<file path="src/rtl/njesia_kontrollit_mc_pkg.sv">
// Shared definitions for the multi-cycle control unit: opcodes, ALUOp codes,
// FSM state encoding and PCSrc encoding.
package njesia_kontrollit_mc_pkg;

   localparam logic [3:0] OP_RTYPE = 4'b0000;
   localparam logic [3:0] OP_SLTI  = 4'b0001;
   localparam logic [3:0] OP_ADDI  = 4'b0010;
   localparam logic [3:0] OP_LW    = 4'b0100;
   localparam logic [3:0] OP_SW    = 4'b0101;
   localparam logic [3:0] OP_BEQ   = 4'b1000;
   localparam logic [3:0] OP_J     = 4'b1100;
   localparam logic [3:0] OP_HALT  = 4'b1111;

   localparam logic [3:0] ALU_ALU16 = 4'b0000;
   localparam logic [3:0] ALU_SLTI  = 4'b0001;
   localparam logic [3:0] ALU_ADD   = 4'b0010;
   localparam logic [3:0] ALU_SUB   = 4'b0011;
   localparam logic [3:0] ALU_SLL   = 4'b0110;
   localparam logic [3:0] ALU_SRA   = 4'b0111;

   localparam logic [1:0] PC_SEQ    = 2'd0;
   localparam logic [1:0] PC_BRANCH = 2'd1;
   localparam logic [1:0] PC_JUMP   = 2'd2;

   typedef enum logic [2:0] {
      S_FETCH,
      S_DECODE,
      S_EXEC,
      S_MEM,
      S_WB,
      S_STOP
   } state_t;

   // Opcodes that proceed from DECODE into EXEC; HALT and undefined ones stop.
   function automatic logic is_exec_opcode(input logic [3:0] op);
      return (op == OP_RTYPE) || (op == OP_SLTI) || (op == OP_ADDI) ||
             (op == OP_LW)    || (op == OP_SW)   || (op == OP_BEQ)  ||
             (op == OP_J);
   endfunction

endpackage

</file>
<file path="src/rtl/njesia_kontrollit_mc_dekoderi_alu.sv">
// Combinational opcode/funct to ALUOp and ALUSrcB mapping used in EXEC, MEM and WB.
module dekoderi_alu
   import njesia_kontrollit_mc_pkg::*;
(
   input  logic [3:0] opcode,
   input  logic [3:0] funct,
   output logic [3:0] alu_op,
   output logic       alu_src_b
);

   always_comb begin
      // NOTE: defaults first so every path assigns every output; no latch is inferred.
      alu_op    = ALU_ALU16;
      alu_src_b = 1'b0;
      case (opcode)
         OP_RTYPE: alu_op = funct;
         OP_SLTI: begin
            alu_op    = ALU_SLTI;
            alu_src_b = 1'b1;
         end
         OP_ADDI, OP_LW, OP_SW: begin
            alu_op    = ALU_ADD;
            alu_src_b = 1'b1;
         end
         OP_BEQ:  alu_op = ALU_SUB;
         default: ;
      endcase
   end

endmodule

</file>
<file path="src/rtl/njesia_kontrollit_mc.sv">
// Multi-cycle control FSM (FETCH/DECODE/EXEC/MEM/WB/STOP) for the 16-bit CPU.
// Optional retired-instruction counter when KONTROLLI_INSTR_COUNT_EN is defined.
module njesia_kontrollit_mc
   import njesia_kontrollit_mc_pkg::*;
(
   input  logic        Clock,
   input  logic        Reset,
   input  logic [15:0] Instr,
   input  logic        Zero,
   input  logic        MemReady,
   output logic        MemReq,
   output logic        MemWrite,
   output logic        IRWrite,
   output logic        PCWrite,
   output logic [1:0]  PCSrc,
   output logic [3:0]  ALUOp,
   output logic        ALUSrcB,
   output logic        RegWrite,
   output logic        MemToReg,
   output logic        RegDst,
   output logic        Halted,
   output logic        Illegal
`ifdef KONTROLLI_INSTR_COUNT_EN
   ,
   output logic [15:0] InstrCount
`endif
);

   state_t     state, state_next;
   logic       halted_q, illegal_q;
   logic [3:0] opcode, funct;
   logic [3:0] dec_alu_op;
   logic       dec_alu_src_b;
   logic       instr_unused;

   assign opcode       = Instr[15:12];
   assign funct        = Instr[3:0];
   assign instr_unused = ^Instr[11:4];

   dekoderi_alu u_dekoderi_alu (
      .opcode    (opcode),
      .funct     (funct),
      .alu_op    (dec_alu_op),
      .alu_src_b (dec_alu_src_b)
   );

   always_ff @(posedge Clock) begin
      // NOTE: non-blocking assignments so all registers update together at the edge.
      if (Reset) begin
         state     <= S_FETCH;
         halted_q  <= 1'b0;
         illegal_q <= 1'b0;
      end else begin
         state <= state_next;
         if (state == S_DECODE && state_next == S_STOP) begin
            if (opcode == OP_HALT) halted_q  <= 1'b1;
            else                   illegal_q <= 1'b1;
         end
      end
   end

   always_comb begin
      state_next = state;
      MemReq     = 1'b0;
      MemWrite   = 1'b0;
      IRWrite    = 1'b0;
      PCWrite    = 1'b0;
      PCSrc      = PC_SEQ;
      ALUOp      = ALU_ALU16;
      ALUSrcB    = 1'b0;
      RegWrite   = 1'b0;
      MemToReg   = 1'b0;
      RegDst     = 1'b0;
      Halted     = halted_q;
      Illegal    = illegal_q;

      case (state)
         S_FETCH: begin
            MemReq = 1'b1;
            if (MemReady) begin
               IRWrite    = 1'b1;
               PCWrite    = 1'b1;
               state_next = S_DECODE;
            end
         end
         S_DECODE: state_next = is_exec_opcode(opcode) ? S_EXEC : S_STOP;
         S_EXEC: begin
            ALUOp   = dec_alu_op;
            ALUSrcB = dec_alu_src_b;
            case (opcode)
               OP_BEQ: begin
                  PCWrite    = Zero;
                  PCSrc      = PC_BRANCH;
                  state_next = S_FETCH;
               end
               OP_J: begin
                  PCWrite    = 1'b1;
                  PCSrc      = PC_JUMP;
                  state_next = S_FETCH;
               end
               OP_LW, OP_SW: state_next = S_MEM;
               default:      state_next = S_WB;
            endcase
         end
         S_MEM: begin
            MemReq   = 1'b1;
            MemWrite = (opcode == OP_SW);
            ALUOp    = dec_alu_op;
            ALUSrcB  = dec_alu_src_b;
            if (MemReady) state_next = (opcode == OP_SW) ? S_FETCH : S_WB;
         end
         S_WB: begin
            RegWrite   = 1'b1;
            ALUOp      = dec_alu_op;
            ALUSrcB    = dec_alu_src_b;
            RegDst     = (opcode == OP_RTYPE);
            MemToReg   = (opcode == OP_LW);
            state_next = S_FETCH;
         end
         default: ;
      endcase

      // Outputs are forced quiet for as long as Reset is held, not just after the edge.
      if (Reset) begin
         MemReq   = 1'b0;
         MemWrite = 1'b0;
         IRWrite  = 1'b0;
         PCWrite  = 1'b0;
         PCSrc    = PC_SEQ;
         ALUOp    = ALU_ALU16;
         ALUSrcB  = 1'b0;
         RegWrite = 1'b0;
         MemToReg = 1'b0;
         RegDst   = 1'b0;
         Halted   = 1'b0;
         Illegal  = 1'b0;
      end
   end

`ifdef KONTROLLI_INSTR_COUNT_EN
   logic [15:0] count_q;
   logic        retire;

   assign retire = (state_next == S_FETCH) &&
                   (state == S_EXEC || state == S_MEM || state == S_WB);

   always_ff @(posedge Clock) begin
      if (Reset)       count_q <= 16'h0000;
      else if (retire) count_q <= count_q + 16'h0001;
   end

   assign InstrCount = Reset ? 16'h0000 : count_q;
`endif

endmodule

</file>
<file path="config.mk">
export PLATFORM = ihp-sg13g2
export DESIGN_NAME = njesia_kontrollit_mc
export DESIGN_NICKNAME = d
export VERILOG_FILES = /design/src/rtl/njesia_kontrollit_mc_pkg.sv /design/src/rtl/njesia_kontrollit_mc_dekoderi_alu.sv /design/src/rtl/njesia_kontrollit_mc.sv
export SDC_FILE = /design/constraint.sdc
export NUM_CORES = 1
export LEC_CHECK = 0
export BUFFER_PORTS_ARGS = -buffer_cell sg13g2_buf_2
export CAP_MARGIN = 20
export CORE_AREA = 35 35 98 101
export DETAILED_ROUTE_END_ITERATION = 10
export DIE_AREA = 0 0 133 136
export PLACE_DENSITY = 0.52
export SYNTH_ARGS = -nofsm -noshare
export SYNTH_HDL_FRONTEND = slang
export SYNTH_SLANG_ARGS = --single-unit
</file>
<file path="constraint.sdc">
create_clock -name Clock -period 1.1 [get_ports Clock]
set_input_delay 0.22 -clock Clock [delete_from_list [all_inputs] [get_ports Clock]]
set_output_delay 0.22 -clock Clock [all_outputs]
set_load 0.1 [all_outputs]
</file>
<file path="ihp-sg13g2_excerpts/config.mk">
# Some lines of ihp-sg13g2/config.mk
# The design's config.mk overrides what is set with ?=.
export DONT_USE_CELLS += \
sg13g2_lgcp_1 \
sg13g2_sighold \
sg13g2_slgcp_1 \
sg13g2_dfrbp_2
export IO_PLACER_V ?= Metal2
export IO_PLACER_H ?= Metal3
export MIN_ROUTING_LAYER    ?= Metal2
export MAX_ROUTING_LAYER    ?= Metal5
</file>
<file path="ihp-sg13g2_excerpts/tech.lef">
# Some lines of ihp-sg13g2/lef/sg13g2_tech.lef
LAYER Metal2
  TYPE ROUTING ;
  DIRECTION VERTICAL ;
  PITCH 0.48 ;
  WIDTH 0.20 ;
END Metal2
LAYER Metal3
  TYPE ROUTING ;
  DIRECTION HORIZONTAL ;
  PITCH 0.42 ;
  WIDTH 0.20 ;
END Metal3
LAYER Metal4
  TYPE ROUTING ;
  DIRECTION VERTICAL ;
  PITCH 0.48 ;
  WIDTH 0.20 ;
END Metal4
LAYER Metal5
  TYPE ROUTING ;
  DIRECTION HORIZONTAL ;
  PITCH 0.42 ;
  WIDTH 0.20 ;
END Metal5
# Some lines of ihp-sg13g2/lef/sg13g2_stdcell.lef
SITE CoreSite
  CLASS CORE ;
  SIZE 0.48 BY 3.78 ;
END CoreSite
</file>
<file path="ihp-sg13g2_excerpts/setRC.tcl">
# Some lines of ihp-sg13g2/setRC.tcl
# kohm/um and pF/um, for estimates until the routed wires are extracted.
set_layer_rc -layer Metal2 -resistance 2.53519E-03 -capacitance 1.69121E-04
set_layer_rc -layer Metal3 -resistance 1.54329E-03 -capacitance 1.82832E-04
set_layer_rc -layer Metal4 -resistance 6.31424E-04 -capacitance 1.66454E-04
set_layer_rc -layer Metal5 -resistance 6.84051E-04 -capacitance 8.57431E-05
set_wire_rc -signal -resistance 2.07259E-03 -capacitance 1.73072E-04
set_wire_rc -clock -resistance 2.48603E-03 -capacitance 1.44812E-04
</file>
<file path="ihp-sg13g2_excerpts/cells.lib">
/* An excerpt, not the whole library; the values are those that the flow read. It holds, for a
   selection of cell families, the type with the most total area after synthesis of run 1. Some
   cells of the worst setup path after synthesis of run 1 are included. Delay tables are given for
   some arcs of that path, cut to the rows and columns near its slews and loads. Everything else is
   left out. */
/* ihp-sg13g2/lib/sg13g2_stdcell_typ_1p20V_25C.lib */
library (sg13g2_stdcell_typ_1p20V_25C) {
  delay_model : table_lookup;
  capacitive_load_unit (1,pf);
  leakage_power_unit : "1pW";
  time_unit : "1ns";
  voltage_unit : "1V";
  input_threshold_pct_fall : 50;
  input_threshold_pct_rise : 50;
  nom_temperature : 25;
  nom_voltage : 1.2;
  output_threshold_pct_fall : 50;
  output_threshold_pct_rise : 50;
  slew_lower_threshold_pct_fall : 20;
  slew_lower_threshold_pct_rise : 20;
  slew_upper_threshold_pct_fall : 80;
  slew_upper_threshold_pct_rise : 80;
  operating_conditions (sg13g2_stdcell_typ_1p20V_25C) {
    process : 1;
    temperature : 25;
    voltage : 1.2;
  }
  lu_table_template (TIMING_DELAY_7x7ds1) {
    variable_1 : input_net_transition;
    variable_2 : total_output_net_capacitance;
  }
  cell (sg13g2_a21oi_1) {
    area : 9.072;
    cell_leakage_power : 114.477;
    pin (Y) {
      direction : "output";
      function : "!((A1*A2)+B1)";
    }
    pin (A1) {
      direction : "input";
      capacitance : 0.00301392;
      rise_capacitance : 0.00298592;
      fall_capacitance : 0.00304192;
    }
    pin (A2) {
      direction : "input";
      capacitance : 0.00304949;
      rise_capacitance : 0.00309582;
      fall_capacitance : 0.00300316;
    }
    pin (B1) {
      direction : "input";
      capacitance : 0.00287829;
      rise_capacitance : 0.0029488;
      fall_capacitance : 0.00280779;
    }
  }
  cell (sg13g2_buf_8) {
    area : 23.5872;
    cell_leakage_power : 692.69;
    pin (X) {
      direction : "output";
      function : "A";
    }
    pin (A) {
      direction : "input";
      capacitance : 0.00856578;
      rise_capacitance : 0.00870885;
      fall_capacitance : 0.00842272;
    }
  }
  cell (sg13g2_dfrbpq_1) {
    area : 48.9888;
    cell_leakage_power : 510.516;
    pin (Q) {
      direction : "output";
      function : "IQ";
    }
    pin (CLK) {
      direction : "input";
      capacitance : 0.00276968;
      rise_capacitance : 0.00296935;
      fall_capacitance : 0.00253673;
    }
    pin (D) {
      direction : "input";
      capacitance : 0.00141962;
      rise_capacitance : 0.00140953;
      fall_capacitance : 0.00142972;
    }
    pin (RESET_B) {
      direction : "input";
      capacitance : 0.00508666;
      rise_capacitance : 0.00509659;
      fall_capacitance : 0.00507838;
    }
    ff (IQ,IQN) {
      clear : "RESET_B'";
      clocked_on : "CLK";
      next_state : "D";
    }
  }
  cell (sg13g2_nand3_1) {
    area : 9.072;
    pin (Y) {
      direction : "output";
      function : "!(A*B*C)";
      timing () {
        related_pin : "C";
        timing_sense : negative_unate;
        timing_type : combinational;
        cell_fall (TIMING_DELAY_7x7ds1) {
          index_1 ("0.0186, 0.0966");
          index_2 ("0.001, 0.0234");
          values ( \
            "0.0571511, 0.192513", \
            "0.0828929, 0.223763" \
          );
        }
      }
    }
    pin (A) {
      direction : "input";
      capacitance : 0.00287977;
      rise_capacitance : 0.00291574;
      fall_capacitance : 0.0028438;
    }
    pin (B) {
      direction : "input";
      capacitance : 0.00300949;
      rise_capacitance : 0.00311491;
      fall_capacitance : 0.00290407;
    }
    pin (C) {
      direction : "input";
      capacitance : 0.00297917;
      rise_capacitance : 0.00310025;
      fall_capacitance : 0.00285809;
    }
  }
  cell (sg13g2_nor2_1) {
    area : 7.2576;
    pin (Y) {
      direction : "output";
      function : "!(A+B)";
      timing () {
        related_pin : "B";
        timing_sense : negative_unate;
        timing_type : combinational;
        cell_rise (TIMING_DELAY_7x7ds1) {
          index_1 ("0.0186, 0.0966");
          index_2 ("0.001, 0.0234");
          values ( \
            "0.0354437, 0.167884", \
            "0.0583183, 0.203188" \
          );
        }
      }
    }
    pin (A) {
      direction : "input";
      capacitance : 0.00304068;
      rise_capacitance : 0.00301218;
      fall_capacitance : 0.00306918;
    }
    pin (B) {
      direction : "input";
      capacitance : 0.00291906;
      rise_capacitance : 0.00299277;
      fall_capacitance : 0.00284534;
    }
  }
  cell (sg13g2_nor4_1) {
    area : 10.8864;
    pin (Y) {
      direction : "output";
      function : "!(A+B+C+D)";
      timing () {
        related_pin : "C";
        timing_sense : negative_unate;
        timing_type : combinational;
        cell_rise (TIMING_DELAY_7x7ds1) {
          index_1 ("0.0966, 0.174");
          index_2 ("0.0648, 0.108, 0.18");
          values ( \
            "0.877756, 1.38513, 2.22972", \
            "0.902999, 1.41077, 2.25563" \
          );
        }
      }
    }
    pin (A) {
      direction : "input";
      capacitance : 0.00298675;
      rise_capacitance : 0.0029524;
      fall_capacitance : 0.00302109;
    }
    pin (B) {
      direction : "input";
      capacitance : 0.003003;
      rise_capacitance : 0.00299387;
      fall_capacitance : 0.00301212;
    }
    pin (C) {
      direction : "input";
      capacitance : 0.00297233;
      rise_capacitance : 0.00298617;
      fall_capacitance : 0.00295848;
    }
    pin (D) {
      direction : "input";
      capacitance : 0.00283259;
      rise_capacitance : 0.00292446;
      fall_capacitance : 0.00274073;
    }
  }
}
</file>
=== Use of the excerpt's cells after synthesis of run 1 ===
{| class="wikitable"
|+ Instances and area
! cell type !! count !! total area (sq um)
|-
| dfrbpq_1 || 5 || 244.9
|-
| buf_8 || 4 || 94.3
|-
| a21oi_1 || 8 || 72.6
|-
| nor2_1 || 8 || 58.1
|-
| nand3_1 || 2 || 18.1
|-
| nor4_1 || 1 || 10.9
|-
| other types (21) || 56 || 555.2
|-
| total || 84 || 1054.2
|}

=== Worst setup path after synthesis of run 1, arc by arc ===
Ideal clock, no wire load.

* Kind: in2out
* Input arrival: 0.2200 ns

{| class="wikitable"
|+ Arcs
! cell type !! timing arc !! edge in and out !! input transition (ns) !! fanout !! load capacitance (pF) !! cell delay (ns)
|-
| nor2_1 || B -> Y || fall -> rise || 0.0000 || 3 || 0.0088 || 0.0749
|-
| nand3_1 || C -> Y || rise -> fall || 0.0905 || 3 || 0.0086 || 0.1287
|-
| nor4_1 || C -> Y || fall -> rise || 0.1051 || 1 || 0.1000 || 1.2940
|}

* Arrival time: 1.7176 ns
* Data required time: 0.8800 ns
* Setup slack: -0.8376 ns

==> metrics.md, run 1 <==
| Metric | Value |
|---|---|
| Pre-CTS setup slack | -55.9 ps |
| Tot Pwr | 0.651 mW |
| Post-DRT Antenna Nets | 0 |
| Worst Skew | 0.467 ps |
| Core footprint | 3800 sq um |
| Worst Max-Slew Pin Slew | 219 ps |
| Worst relative slew slack | 0.913 |
| H-tree depth | 1 |
| Clock sink total | 5 |
| Worst Setup End Kind | output pin |
| Metal2 GRT Util | 0.0659 |
| Layout cell share with drive strength beyond 1 | 0.434 |
| CTS buffer count | 3 |
| # rows | 16 |
| RD Place Congestion | 0.493 |
| IO Port Bufs | 27 |
| Clock transition at the registers of the reported paths | 40 ps |
| Die Wd | 133 um |
| Post-synthesis cell type count | 27 |
| Global route overflow | 0 |
| Most common cell after layout, fill and taps aside | buf_1 |
| Longest Clk Path Bufs | 2 |
| Leak | 131 nW |
| Worst Hold Class | flip-flop to flip-flop |
| Post-layout min period | 1230 ps |
| RSZ-0062 raised after global routing | true |
| Post-DP HPWL | 2950 um |
| Drt via density | 5.15 |
| Tapcells | 0 |
| Critical Path Max Stage Delay | 200 ps |
| Antenna violations before repair | 0 |
| Pins over their fanout limit | 0 |
| Largest net degree at the start of global routing | 9 |
| Drt total wl | 3320 um |
| Gr usage total | 0.0255 |
| Setup Viol. Count Final | 11 |
| Sequential area share after synthesis | 0.232 |
| Mean Syn Cell Area | 12.5 sq um |
| Failing checks | negative setup slack |
| Vias in the first global route | 792 |
| Crit share post-route | 1.12 |
| DIE AREA | 18100 sq um |
| Via count | 747 |
| Metal4 usage | 0 |
| Worst setup margin | -132 ps |
| DP Area | 2000 sq um |
| TritonCTS clock tree | built |
| Hold Vio Cnt, Final | 0 |
| DR WL/cell | 22.9 um |
| Top FF cell, synth | dfrbpq_1 |
| Critical path type | flip-flop to output pin |
| Critical Path Most Common Cell | buf_1 |
| CTS Root Cell | buf_2 |
| MaxCap Viol Count | 0 |
| CP Max Fanout | 3 |
| DIE HEIGHT | 136 um |
| Maximum clock rate | 0.812 GHz |
| Initial DRC Count | 21 |
| Mapped Cells | 84 |
| Pins Over Slew Limit | 0 |
| Layout area overhead | 100% |
| Most frequent cells in the layout | 25 x buf_1, 20 x buf_2, 14 x buf_16 |
| Critical Path RT | 880 ps |
| GR Util Metal3 | 0.0393 |
| Synth Register Bits | 5 |
| Synth warnings | 1 |
| Hold Buf Count CTS | 0 |
| IR drop worst, VDD | 1.34 mV |
| Nets | 166 |
| Slowest-stage cell, CP | dfrbpq_2 |
| Clock Latency Late Sink | 140 ps |
| Global-route wire length before repair | 5140 um |
| Pwr Density | 308 nW/um^2 |
| Worst setup SP type | flip-flop |
| Io pins | 36 |
| Pre-antenna DRT Iters | 4 |
| CP cell instances | buf_1 > nand2b_1 > o21ai_1 > buf_1 > nor2b_2 > and3_2 > buf_16 |
| Post-route cell area | 2110 sq um |
| Synthesized area | 1050 sq um |
| Inserted Diodes | 0 |
| Status | complete, but fails checks |
| DRC | 0 |
| Initial Utilization | 0.277 |
| Gr busiest metal | Metal2 |
| Critical path arrival | 1010 ps |
[state kept, by name (all words and copies together), names as in the netlist]
name	flops
illegal_q	1
state	3
halted_q	1
[final cells by class]
class                           count  area [sq um]
Fill cell                         223          1690
Timing Repair Buffer               59          1040
Multi-Input combinational cell     63           699
Sequential cell                     5           250
Inverter                            9          52.6
Tie cell                            5          36.3
Clock buffer                        3          27.2
Clock inverter                      1          5.44
[Yosys cell counts, types with 2 or more instances]
master / n / area (sq um)
or2_1: 3 / 27.2
nor2b_1: 4 / 36.3
nand4_1: 3 / 32.7
nor3_1: 6 / 54.4
nand2_1: 3 / 21.8
a21oi_1: 8 / 72.6
inv_1: 9 / 49.0
buf_8: 4 / 94.3
nand2b_1: 5 / 45.4
buf_4: 2 / 29.0
dfrbpq_1: 5 / 245
nor2_1: 8 / 58.1
xor2_1: 2 / 29.0
nand3_1: 2 / 18.1
a21o_1: 2 / 25.4
and3_1: 3 / 38.1
o21ai_1: 4 / 36.3
a221oi_1: 2 / 29.0
[per-stage QoR]
stage          cells  hold slack, ps  utilization  setup TNS [ps]
3_3_place_gp     139             297        0.526            -129
6_report         145             310        0.555           -1060
2_1_floorplan     88             281            -           -1550
3_5_place_dp     139             307        0.526            -228
4_1_cts          144             318        0.544           -1340
5_1_grt          145             344        0.555           -2030
[per-layer routing]
layer,part of all wire,wire [um],vias up
Metal5,0,0,-
Metal4,0.012,41,0
Metal3,0.43,1440,9
Metal2,0.55,1840,334
Metal1,-,-,404
[timing repair]
item | 4_1_cts | 5_1_grt
resized for setup | 12 | 4
setup buffers | 1 | 1
pin swaps | 13 | 4
setup endpoints to repair | 14 | 14
[final timing paths]
kind,startpoint,to,slack [ps],cells past startpoint
max reg2reg,state[1],halted_q,170,7
min,illegal_q,illegal_q,310,2
min reg2reg,illegal_q,illegal_q,310,2
max,state[1],ALUOp[2],-130,7
[report_power, final]
group | switching, mW | internal, mW
clock network | 0.0454 | 0.0561
logic | 0.149 | 0.130
registers | 0.00639 | 0.264
total | 0.201 | 0.450
[critical path: cells and delay by family (launching register included)]
family | cells | cell delay [ps]
DFF | 1 | 200
buffers and inverters | 3 | 270
AOI/OAI and AO/OA | 1 | 70
and+or+nand+nor | 3 | 330
[cells by family after synthesis]
kind of cell,after synthesis,share of synthesized area
AND/OR/NAND/NOR,45,0.415
AO/OA/AOI/OAI,16,0.155
buffers and inverters,15,0.164
flip-flops,5,0.232
XOR/XNOR,2,0.0275
other,1,0.00688
Note: power is estimated with default switching activity, not from simulation.
==> run 2: changes to the inputs <==
--- a/config.mk
+++ b/config.mk
@@ -11,6 +11,7 @@
 export DETAILED_ROUTE_END_ITERATION = 10
 export DIE_AREA = 0 0 133 136
 export PLACE_DENSITY = 0.52
+export SKIP_CTS_REPAIR_TIMING = 1
 export SYNTH_ARGS = -nofsm -noshare
 export SYNTH_HDL_FRONTEND = slang
 export SYNTH_SLANG_ARGS = --single-unit
==> metrics.md, run 2 (synthesis results as in run 1) <==
| Metric | Value |
|---|---|
| Critical path type | flip-flop to output pin (unchanged) |
| Longest Clk Path Bufs | 2 (unchanged) |
| Failing checks | negative setup slack (unchanged) |
| Die Wd | 133 um (unchanged) |
| CTS buffer count | 3 (unchanged) |
| Clock transition at the registers of the reported paths | 40 ps (about the same) |
| Drt total wl | 3330 um (was 3320 um) |
| Inserted Diodes | 0 (unchanged) |
| DIE AREA | 18100 sq um (unchanged) |
| Antenna violations before repair | 0 (unchanged) |
| Most frequent cells in the layout | 25 x buf_1, 20 x buf_2, 14 x buf_16 (unchanged) |
| Critical Path RT | 880 ps (about the same) |
| Worst setup SP type | flip-flop (unchanged) |
| CP cell instances | nand2b_1 > o21ai_1 > buf_1 > nor2b_2 > and3_2 > buf_16 (was buf_1 > nand2b_1 > o21ai_1 > buf_1 > nor2b_2 > and3_2 > buf_16) |
| Critical path arrival | 1020 ps (was 1010 ps) |
| Reg2reg start | state[1] (unchanged) |
| H-tree depth | 1 (unchanged) |
| CTS Root Cell | buf_2 (unchanged) |
| DIE HEIGHT | 136 um (unchanged) |
| IR drop worst, VDD | 1.28 mV (was 1.34 mV) |
| Nets | 166 (unchanged) |
| Reg2reg path depth | 7 (unchanged) |
| Post-DP HPWL | 2950 um (unchanged) |
| Tapcells | 0 (unchanged) |
| Layout area overhead | 100% (about the same) |
| R2R Path End | halted_q (unchanged) |
| Hold slack final | 309 ps (was 310 ps) |
| Initial DRC Count | 24 (was 21) |
| Status | complete, but fails checks (unchanged) |
| Critical Path Max Stage Delay | 190 ps (was 200 ps) |
| Clock sink total | 5 (unchanged) |
| RSZ-0062 raised after global routing | true (unchanged) |
| Leak | 131 nW (about the same) |
| RD Place Congestion | 0.493 (unchanged) |
| Io pins | 36 (unchanged) |
| Critical path's top delay family | simple AND/OR/NAND/NOR gates (unchanged) |
| Crit share post-route | 1.13 (was 1.12) |
| Post-layout min period | 1240 ps (was 1230 ps) |
| CP Max Fanout | 3 (unchanged) |
| Worst Skew | 0.636 ps (was 0.467 ps) |
| Via count | 751 (was 747) |
| Hold Startpoint | illegal_q (unchanged) |
| Worst relative slew slack | 0.913 (about the same) |
| Top flop regs | state: 3 flops, halted_q: 1 flops, illegal_q: 1 flops (unchanged) |
| Clock Latency Late Sink | 140 ps (about the same) |
| DRC | 0 (unchanged) |
| DR WL/cell | 23.0 um (was 22.9 um) |
| Most common cell after layout, fill and taps aside | buf_1 (unchanged) |
| Top reg by flops | state (unchanged) |
| IO Port Bufs | 27 (unchanged) |
| Layout cell share with drive strength beyond 1 | 0.434 (unchanged) |
| Pwr Density | 308 nW/um^2 (about the same) |
| Pins Over Slew Limit | 0 (unchanged) |
| Hold Vio Cnt, Final | 0 (unchanged) |
| Global route overflow | 0 (unchanged) |
| Max FFs per register | 3 (unchanged) |
| Core footprint | 3800 sq um (unchanged) |
| MaxCap Viol Count | 0 (unchanged) |
| R2r setup slk | 170 ps (about the same) |
| Setup Viol. Count Final | 11 (unchanged) |
| Drt via density | 5.18 (was 5.15) |
| Worst Setup End Kind | output pin (unchanged) |
| Worst setup margin | -140 ps (was -132 ps) |
| # rows | 16 (unchanged) |
| Hold Path Stages | 2 (unchanged) |
| Post-DRT Antenna Nets | 0 (unchanged) |
| Maximum clock rate | 0.806 GHz (was 0.812 GHz) |
| Pins over their fanout limit | 0 (unchanged) |
| Gr usage total | 0.0251 (was 0.0255) |
| Worst Max-Slew Pin Slew | 218 ps (was 219 ps) |
| CP Buf/Inv Count | 2 (was 3) |
| Worst Hold Class | flip-flop to flip-flop (unchanged) |
| Final Util | 0.555 (about the same) |
| Pre-antenna DRT Iters | 4 (unchanged) |
| Initial Utilization | 0.277 (unchanged) |
| Hold EP | illegal_q (unchanged) |
| TritonCTS clock tree | built (unchanged) |
| Global-route wire length before repair | 5050 um (was 5140 um) |
| Slowest-stage cell, CP | dfrbpq_2 (unchanged) |
| Vias in the first global route | 781 (was 792) |
| Largest net degree at the start of global routing | 9 (unchanged) |
## run 2: cell count changes in the layout (fill, tap and decap cells not counted)
cell / delta
nor2b_1: +1
and2_2: +1
and2_1: -1
nor2b_2: -1
## run 2: worst min-delay path, delay by kind of cell, from the launching register on
family / cells / cell delay, ps
AO/OA/AOI/OAI: 1 / 60
flip-flops: 1 / 170
buffers and inverters: 1 / 50
## run 2: report_power, final
| part | internal (mW) | switching (mW) | total (mW) |
|---|---|---|---|
| clock network | 0.0561 | 0.0456 | 0.102 |
| logic | 0.129 | 0.148 | 0.278 |
| registers | 0.264 | 0.00652 | 0.271 |
| total | 0.449 | 0.200 | 0.650 |
## run 2: worst max-delay path by stage
stage             start       end  slack, ps  cells past startpoint
2_1_floorplan  state[1]  ALUOp[0]       -360                      5
3_3_place_gp      Reset  MemToReg        -40                      5
3_5_place_dp      Reset  MemToReg        -60                      5
4_1_cts        state[1]  ALUOp[0]       -200                      6
5_1_grt        state[1]  ALUOp[2]       -230                      6
6_report       state[1]  ALUOp[2]       -140                      6
## run 2: layout make-up
class / instances / area (sq um)
clock buffers: 3 / 27.2
clock inverters: 1 / 5.44
fillers: 225 / 1690
inverters: 9 / 52.6
multi-input cells: 63 / 697
flip-flops and latches: 5 / 250
tie cells: 5 / 36.3
repair buffers: 59 / 1040
## run 2: routing by layer
layer | wire length (um) | vias to the layer above | global-route usage
Metal5 | 0 | - | 0
Metal4 | 51 | 0 | 0
Metal3 | 1430 | 15 | 0.0389
Metal1 | - | 403 | -
Metal2 | 1850 | 333 | 0.0647
## run 2: metrics by stage
step	setup TNS [ps]	setup slack, ps	area [sq um]	power (mW)	cells
after global routing	-2100	-234	2110	0.686	145
after floorplan	-1550	-364	1140	0.431	88
after detailed placement	-228	-55.9	2000	0.534	139
final	-1150	-140	2110	0.650	145
after global placement	-129	-41.0	2000	0.530	139
after CTS	-1960	-204	2030	0.637	143
